[config.mk]
export PLATFORM = asap7
export DESIGN_NAME = ddr_cmd_arbiter
export DESIGN_NICKNAME = d
export VERILOG_FILES = /design/src/rtl/ddr_cmd_arbiter.sv
export SDC_FILE = /design/constraint.sdc
export NUM_CORES = 1
export LEC_CHECK = 0
export BUFFER_PORTS_ARGS = -buffer_cell BUFx2_ASAP7_75t_R
export CAP_MARGIN = 10
export CORE_MARGIN = 1
export CORE_UTILIZATION = 58
export CORNER = WC
export DETAILED_ROUTE_END_ITERATION = 10
export PLACE_DENSITY = 0.87
export SYNTH_ARGS = -nofsm -noshare
export SYNTH_HDL_FRONTEND = slang
export SYNTH_SLANG_ARGS = --single-unit
export TNS_END_PERCENT = 5
[constraint.sdc]
# times in ps, capacitances in fF
create_clock -name CLK_in -period 1370 [get_ports CLK_in]
set_clock_uncertainty 20 [all_clocks]
set_input_delay 68.5 -clock CLK_in [delete_from_list [all_inputs] [get_ports CLK_in]]
set_output_delay 68.5 -clock CLK_in [all_outputs]
set_load 2 [all_outputs]
[src/rtl/ddr_cmd_arbiter.sv]
// ddr_cmd_arbiter: shares the DDR user-command port between the read streamer, the
// host write path and controller auto-refresh. It grants one owner at a time, asks
// owners to suspend for refresh or when the other requester is starving, and muxes
// CMD/address/burst_done onto the core port. All logic runs on the falling edge of
// CLK_in to match the DDR user-side timing.
module ddr_cmd_arbiter #(
  parameter int MAX_HOLD  = 64,
  parameter int DRAIN_MAX = 15
) (
  input  logic        CLK_in,
  input  logic        RESET_in,
  input  logic        Init_done,
  input  logic        ar_req,
  input  logic        ar_done,
  input  logic        CMD_ACK_in,
  input  logic        RD_REQ_in,
  input  logic [2:0]  RD_CMD_in,
  input  logic [25:0] RD_ADDR_in,
  input  logic        RD_BURST_DONE_in,
  input  logic        WR_REQ_in,
  input  logic [2:0]  WR_CMD_in,
  input  logic [25:0] WR_ADDR_in,
  input  logic        WR_BURST_DONE_in,
  output logic        RD_GNT_out,
  output logic        WR_GNT_out,
  output logic        RD_HOLD_out,
  output logic        WR_HOLD_out,
  output logic [2:0]  CMD_out,
  output logic [25:0] Addr_out,
  output logic        Burst_done_out,
  output logic        ERR_out
);

  localparam int DCW = $clog2(DRAIN_MAX + 1) + 1;

  typedef enum logic [2:0] {S_IDLE, S_RD, S_WR, S_DRAIN, S_REFRESH, S_ERROR} state_t;
  typedef enum logic [1:0] {OWN_NONE, OWN_RD, OWN_WR} owner_t;

  state_t         state_q, state_d;
  logic [7:0]     wait_q, wait_d;      // cycles the non-owner has been waiting
  logic [DCW-1:0] drain_q, drain_d;    // cycles spent in DRAIN with CMD_ACK still high
  owner_t         prev_q, prev_d;      // owner that released into DRAIN
  logic           held_q, held_d;      // that owner was released under HOLD
  owner_t         fair_q, fair_d;      // one-shot tie-break winner for the next IDLE grant
  logic [2:0]     cmd_q, cmd_d;
  logic [25:0]    addr_q, addr_d;
  logic           bd_q, bd_d;

  logic wait_full;
  logic rd_hold_own, wr_hold_own;

  assign wait_full   = (wait_q >= 8'(MAX_HOLD));
  assign rd_hold_own = (state_q == S_RD) && (ar_req || wait_full);
  assign wr_hold_own = (state_q == S_WR) && (ar_req || wait_full);

  // Next-state, counters and the registered command mux
  always_comb begin
    state_d = state_q;
    wait_d  = wait_q;
    drain_d = drain_q;
    prev_d  = prev_q;
    held_d  = held_q;
    fair_d  = fair_q;
    cmd_d   = 3'b000;
    addr_d  = addr_q;
    bd_d    = 1'b0;
    case (state_q)
      S_IDLE: begin
        wait_d = 8'd0;
        if (Init_done) begin
          if (ar_req) begin
            state_d = S_REFRESH;
          end else if (fair_q == OWN_WR && WR_REQ_in) begin
            state_d = S_WR;
            fair_d  = OWN_NONE;
          end else if (RD_REQ_in) begin
            state_d = S_RD;
            fair_d  = OWN_NONE;
          end else if (WR_REQ_in) begin
            state_d = S_WR;
            fair_d  = OWN_NONE;
          end
        end
      end
      S_RD: begin
        if (!RD_REQ_in || (rd_hold_own && RD_CMD_in == 3'b000)) begin
          state_d = S_DRAIN;
          drain_d = '0;
          wait_d  = 8'd0;
          prev_d  = OWN_RD;
          held_d  = rd_hold_own;
          // A release forced by starvation hands the next tie to the waiter
          fair_d  = (wait_full && !ar_req) ? OWN_WR : OWN_NONE;
        end else begin
          cmd_d  = RD_CMD_in;
          addr_d = RD_ADDR_in;
          bd_d   = RD_BURST_DONE_in;
          if (WR_REQ_in && wait_q != 8'hFF) wait_d = wait_q + 8'd1;
        end
      end
      S_WR: begin
        if (!WR_REQ_in || (wr_hold_own && WR_CMD_in == 3'b000)) begin
          state_d = S_DRAIN;
          drain_d = '0;
          wait_d  = 8'd0;
          prev_d  = OWN_WR;
          held_d  = wr_hold_own;
          fair_d  = (wait_full && !ar_req) ? OWN_RD : OWN_NONE;
        end else begin
          cmd_d  = WR_CMD_in;
          addr_d = WR_ADDR_in;
          bd_d   = WR_BURST_DONE_in;
          if (RD_REQ_in && wait_q != 8'hFF) wait_d = wait_q + 8'd1;
        end
      end
      S_DRAIN: begin
        if (!CMD_ACK_in) begin
          if (ar_req) begin
            state_d = S_REFRESH;
            held_d  = 1'b1;
            // Owner suspended by refresh regains the port first, unless a
            // starvation claim is already pending
            if (fair_q == OWN_NONE) fair_d = prev_q;
          end else begin
            state_d = S_IDLE;
            prev_d  = OWN_NONE;
            held_d  = 1'b0;
          end
        end else if (drain_q >= DCW'(DRAIN_MAX)) begin
          state_d = S_ERROR;
        end else begin
          drain_d = drain_q + DCW'(1);
        end
      end
      S_REFRESH: begin
        if (ar_done) begin
          state_d = S_IDLE;
          prev_d  = OWN_NONE;
          held_d  = 1'b0;
        end
      end
      S_ERROR: begin
        state_d = S_ERROR;
      end
      default: begin
        state_d = S_ERROR;
      end
    endcase
  end

  // State and output registers; reset aborts immediately, mid-burst or not
  always_ff @(negedge CLK_in or posedge RESET_in) begin
    if (RESET_in) begin
      state_q <= S_IDLE;
      wait_q  <= 8'd0;
      drain_q <= '0;
      prev_q  <= OWN_NONE;
      held_q  <= 1'b0;
      fair_q  <= OWN_NONE;
      cmd_q   <= 3'b000;
      addr_q  <= 26'd0;
      bd_q    <= 1'b0;
    end else begin
      state_q <= state_d;
      wait_q  <= wait_d;
      drain_q <= drain_d;
      prev_q  <= prev_d;
      held_q  <= held_d;
      fair_q  <= fair_d;
      cmd_q   <= cmd_d;
      addr_q  <= addr_d;
      bd_q    <= bd_d;
    end
  end

  // HOLD follows ar_req combinationally while owning, then persists through drain/refresh
  always_comb begin
    RD_HOLD_out = rd_hold_own;
    WR_HOLD_out = wr_hold_own;
    if ((state_q == S_DRAIN || state_q == S_REFRESH) && held_q) begin
      RD_HOLD_out = (prev_q == OWN_RD);
      WR_HOLD_out = (prev_q == OWN_WR);
    end
    if (state_q == S_ERROR) begin
      RD_HOLD_out = 1'b1;
      WR_HOLD_out = 1'b1;
    end
  end

  assign RD_GNT_out     = (state_q == S_RD);
  assign WR_GNT_out     = (state_q == S_WR);
  assign ERR_out        = (state_q == S_ERROR);
  assign CMD_out        = cmd_q;
  assign Addr_out       = addr_q;
  assign Burst_done_out = bd_q;

endmodule

[asap7_excerpts/config.mk]
# Excerpt of asap7/config.mk
# A value set with ?= is a default, which the design's own settings replace.
export DONT_USE_CELLS          = *x1p*_ASAP7* *xp*_ASAP7*
export DONT_USE_CELLS          += SDF* ICG*
export MIN_ROUTING_LAYER       ?= M2
export MIN_CLK_ROUTING_LAYER   ?= M4
export MAX_ROUTING_LAYER       ?= M7
[asap7_excerpts/tech.lef]
# Excerpt of asap7/lef/asap7_tech_1x_201209.lef
LAYER M2
  TYPE ROUTING ;
  DIRECTION HORIZONTAL ;
  WIDTH 0.018 ;
  PITCH 0.045 0.036 ;
END M2
LAYER M3
  TYPE ROUTING ;
  DIRECTION VERTICAL ;
  PITCH 0.036 ;
  WIDTH 0.018 ;
END M3
LAYER M4
  TYPE ROUTING ;
  DIRECTION HORIZONTAL ;
  PITCH 0.048 ;
  WIDTH 0.024 ;
END M4
LAYER M5
  TYPE ROUTING ;
  DIRECTION VERTICAL ;
  PITCH 0.048 ;
  WIDTH 0.024 ;
END M5
LAYER M6
  TYPE ROUTING ;
  DIRECTION HORIZONTAL ;
  PITCH 0.064 ;
  WIDTH 0.032 ;
END M6
LAYER M7
  TYPE ROUTING ;
  DIRECTION VERTICAL ;
  PITCH 0.064 ;
  WIDTH 0.032 ;
  TYPE ROUTING ;
  DIRECTION VERTICAL ;
END M7
# Excerpt of asap7/lef/asap7sc7p5t_28_R_1x_220121a.lef
SITE asap7sc7p5t
  CLASS CORE ;
  SIZE 0.054 BY 0.270 ;
END asap7sc7p5t
[asap7_excerpts/setRC.tcl]
# Excerpt of asap7/setRC.tcl
# kohm/um and fF/um, for estimates until the routed wires are extracted.
set_layer_rc -layer M2 -resistance 4.62311E-02 -capacitance 1.84542E-01
set_layer_rc -layer M3 -resistance 3.63251E-02 -capacitance 1.53955E-01
set_layer_rc -layer M4 -resistance 2.03083E-02 -capacitance 1.89434E-01
set_layer_rc -layer M5 -resistance 1.93005E-02 -capacitance 1.71593E-01
set_layer_rc -layer M6 -resistance 1.18619E-02 -capacitance 1.76146E-01
set_layer_rc -layer M7 -resistance 1.25311E-02 -capacitance 1.47030E-01
set_wire_rc -signal -resistance 3.23151E-02 -capacitance 1.73323E-01
set_wire_rc -clock -resistance 5.13971E-02 -capacitance 1.44549E-01
[asap7_excerpts/cells.lib]
/* An excerpt, not the whole library; the values are those that the flow read. Cells: for some kinds
   of gate, the type with the most total area after synthesis. The tables are samples, cut to their
   first index points. All files have the units and conditions of the first. Other cells, attributes
   and tables are omitted. */
/* asap7/lib/NLDM/asap7sc7p5t_AO_RVT_SS_nldm_211120.lib.gz */
library (asap7sc7p5t_AO_RVT_SS_nldm_211120) {
  delay_model : table_lookup;
  capacitive_load_unit (1,ff);
  leakage_power_unit : "1pW";
  time_unit : "1ps";
  voltage_unit : "1V";
  nom_temperature : 100;
  nom_voltage : 0.63;
  operating_conditions (PVT_0P63V_100C) {
    process : 1;
    temperature : 100;
    voltage : 0.63;
  }
  cell (AO21x1_ASAP7_75t_R) {
    area : 0.08748;
    leakage_power () {
      value : 1595.57;
    }
    pin (Y) {
      direction : output;
      function : "(A1 * A2) + (B)";
      max_capacitance : 46.08;
    }
    pin (A1) {
      direction : input;
      capacitance : 0.514506;
    }
    pin (A2) {
      direction : input;
      capacitance : 0.528252;
    }
    pin (B) {
      direction : input;
      capacitance : 0.529141;
    }
  }
}
/* asap7/lib/NLDM/asap7sc7p5t_SEQ_RVT_SS_nldm_220123.lib */
library (asap7sc7p5t_SEQ_RVT_SS_nldm_220123) {
  power_lut_template (passive_power_template_7x1) {
    variable_1 : input_transition_time;
  }
  cell (DFFASRHQNx1_ASAP7_75t_R) {
    area : 0.37908;
    leakage_power () {
      value : 4004.39;
    }
    pin (QN) {
      direction : output;
      function : "IQN";
      max_capacitance : 46.08;
    }
    pin (CLK) {
      direction : input;
      capacitance : 0.433982;
      internal_power () {
        when : "(!D * !RESETN * !SETN * !QN)";
        rise_power (passive_power_template_7x1) {
          index_1 ("5, 10");
          values ( \
            "0.212268, 0.210696" \
          );
        }
      }
    }
    pin (D) {
      direction : input;
      capacitance : 0.527811;
    }
    pin (RESETN) {
      direction : input;
      capacitance : 0.704025;
    }
    pin (SETN) {
      direction : input;
      capacitance : 1.02641;
    }
    ff (IQN,IQNN) {
      clear : "!SETN";
      clocked_on : "CLK";
      next_state : "!D";
      preset : "!RESETN";
    }
  }
}
/* asap7/lib/NLDM/asap7sc7p5t_SIMPLE_RVT_SS_nldm_211120.lib.gz */
library (asap7sc7p5t_SIMPLE_RVT_SS_nldm_211120) {
  cell (AND2x2_ASAP7_75t_R) {
    area : 0.08748;
    leakage_power () {
      value : 2258.46;
    }
    pin (Y) {
      direction : output;
      function : "(A * B)";
      max_capacitance : 92.16;
    }
    pin (A) {
      direction : input;
      capacitance : 0.447496;
    }
    pin (B) {
      direction : input;
      capacitance : 0.490388;
    }
  }
}
# Use of the excerpt's cells after synthesis
[synth_cells_by_type]
columns = ["lib_cell", "n", "total_area_um2"]
rows = [
  ["DFFASRHQNx1", 51, 19.333],
  ["AND2x2", 59, 5.161],
  ["AO21x1", 59, 5.161],
  ["types not in the excerpt (36)", 194, 17.948],
  ["all cells", 363, 47.604],
]

==> results by group <==
Outcome
  – Outcome: finished, final reports clean

Route
  – M3 wire len: between 400 and 500 um
  – Routed WL: 1010 um
  – Wirelength per Cell: 1.65 um
  – Vias per cell: 6.41
  – Via count: 3,946
  – M4 wire len: 135 um
  – DRC: 0
  – DR pass1 iterations: 4
  – Final ANT Viol Nets: 0
  – First DRT Iteration DRCs: 136
  – M2 Wirelength: between 300 and 400 um

Synth
  – Synth unique cells: 39
  – Yosys top cell by area: DFFASRHQNx1
  – Post-synth design cell area: 47.6 um2
  – Synth Flop Type: DFFASRHQNx1
  – Mean post-synth cell area: 0.131 um2
  – FFs w/ async S/R, synth: between 90% and 100%
  – Area contributors post-synth: DFFASRHQNx1 (41%), AND2x2 (11%), AO21x1 (11%), INVx1 (4.2%), OAI21x1 (2.9%)
  – Synth Instances: 363
  – Seq/Total Area, Yosys: 40.6%
  – Post-synth top area share: between 40 and 50%
  – #FFs+latches synth: between 50 and 60
  – Synthesis Warnings: 1

Place
  – PortBufs: between 100 and 150
  – Routability Congestion: just over 0.5
  – Hpwl dp: approximately 750 um
  – Placed cell areas: 56.9 um2

Critical path
  – Crit end category: output pin
  – CP Launch Type: register
  – Worst Path Arrival: between 1000 and 1500 ps
  – Worst Path Required: 1282 ps
  – Worst-path maximum fanout: 10
  – Crit Path Category: reg2out

Floorplanning
  – Die Height: between 10 and 15 um
  – Rows: 33
  – Initial core utilization: 59.2%
  – Die area: 122 um2
  – Die width: 11.1 um
  – Core Region: 80.4 um2
  – # IOs: 103

Clock tree
  – CTS tree: done
  – Bufs on Longest Clock Path: 2
  – Worst-Skew Late Latency: 116 ps
  – CTS clock-pin slew for the worst setup and hold paths: 26 ps
  – Post-CTS resize count: 0
  – Post-CTS Hold Buffers: 0
  – CTS Buf Count: 5
  – H-tree lvl count: 2
  – Clk sinks: 51
  – Setup Buffers After CTS: 0
  – CTS root buffer: BUFx2

GRT
  – First-pass GRT wire length: ~1700 um
  – GRT Overall Usage: 10.3%
  – GR Overflow Total: 0
  – Vias in the first global route: 3,881
  – Largest net degree at the start of global routing: 35

Cells and area
  – Area growth from synthesis to layout: 26.6%
  – Fraction of layout cells with a size suffix above 1: a little under two fifths
  – Fillers: 419
  – Design area: 60.3 um2
  – Most frequent cells in the layout: BUFx2 (113), INVx1 (95), AND2x2 (59), AO21x1 (59)
  – Nets: 617
  – ANT cells: 0
  – Commonest non-fill, non-tap cell in the layout: BUFx2

Power and ir drop
  – Leak: 0.745 uW
  – PwrDens: approximately 1100 mW/mm2
  – Worst vdd ir: 0.512 mV

Flow run
  – Max-capacitance violation count: 0

STA
  – RSZ-0062 raised after global routing: no
  – Worst Max-Slew Pin Slew: roughly 220 ps
  – Setup_tns: 0 ps
  – Final setup violation count: 0
  – Relative slew slack: 30.7%
  – Endpoints failing hold: 0
  – Final slew viol count: 0

Hold path
  – Hold Crit Class: reg2reg
[where the power goes]
group	switching (uW)	internal, uW	leakage, uW	total, uW
combinational	3.01	2.82	0.605	6.43
sequential	0	20.7	0.104	20.8
clock	21.5	15.4	0.0356	36.9
total	24.5	38.9	0.745	64.1
[flip-flops by register name, indices dropped and copies added, names as in the netlist]
name / flops
wait_q: 8
state_q: 3
Burst_done_out: 1
fair_q: 2
held_q: 1
CMD_out: 3
drain_q: 5
Addr_out: 26
prev_q: 2
[layer usage]
layer	share of wire [%]	GRT usage, %
M7	0	0
M6	0	0
M5	5.3	3.82
M4	13	4.34
M3	47	19.8
M2	34	23.1
[final timing paths]
check / startpoint / endpoint / slack, ps / depth (start not counted)
worst max-delay path: state_q[1]$_DFFE_NP0P_ / WR_HOLD_out / 81 / 6
worst min-delay path: prev_q[1]$_DFFE_NP0P_ / prev_q[1]$_DFFE_NP0P_ / 66 / 1
worst max register to register: state_q[0]$_DFFE_NP0P_ / wait_q[2]$_DFFE_NP0P_ / 679 / 8
worst min register to register: prev_q[1]$_DFFE_NP0P_ / prev_q[1]$_DFFE_NP0P_ / 66 / 1
max in group asynchronous: RESET_in / Addr_out[11]$_DFFE_NP0P_ / 477 / 3
min in group asynchronous: RESET_in / Addr_out[17]$_DFFE_NP0P_ / 671 / 2
[Yosys cell counts, types with 4 or more instances]
master and instances:
BUFx3 6, NAND2x1 10, NOR2x1 8, AO32x1 9
DFFASRHQNx1 51, BUFx2 15, AO21x1 59, AND2x2 59
AOI21x1 4, OAI21x1 12, INVx1 46, OAI22x1 4
BUFx4f 4, OA21x2 9, OR3x1 9, AND3x1 6
OR2x2 5, BUFx6f 5, OR4x1 11
[stage by stage]
step | hold slack, ps | util (%) | total power (uW) | cells | worst slack [ps]
after floorplan | 60.0 | - | 31.3 | 413 | 253
after global placement | 62.9 | 70.8 | 34.2 | 558 | 173
after detailed placement | 64.4 | 70.8 | 34.2 | 558 | 162
after CTS | 64.8 | 75.0 | 64.1 | 616 | 77.4
after global routing | 69.1 | 75.0 | 67.9 | 616 | 49.3
final | 65.8 | 75.0 | 64.1 | 616 | 80.6
[critical path, stage by stage, from the launching register on]
cell	delay, ps
DFFASRHQNx1	139
NOR2x1	67
NAND2x1	51
OA21x2	44
NOR2x1	17
AO221x1	47
BUFx2	35
[area by class of cell]
class | count | area (um2) | area share (%)
multi-input combinational | 232 | 23.2 | 38.5
tap | 66 | 1.92 | 3.19
inverter | 48 | 2.19 | 3.63
clock inverter | 53 | 2.62 | 4.35
sequential | 51 | 19.3 | 32.1
tie | 51 | 2.23 | 3.70
clock buffer | 6 | 0.802 | 1.33
timing repair buffer | 109 | 7.99 | 13.3
[cell families after synthesis]
family          count (synthesis)  share of synthesized area [%]
other cells                     1                         0.0919
buf+inv                        79                           10.6
compound gates                110                           24.7
xor+xnor                        3                           1.01
flops                          51                           40.6
simple gates                  119                           23.1
Note: power is estimated with default switching activity, not from simulation.
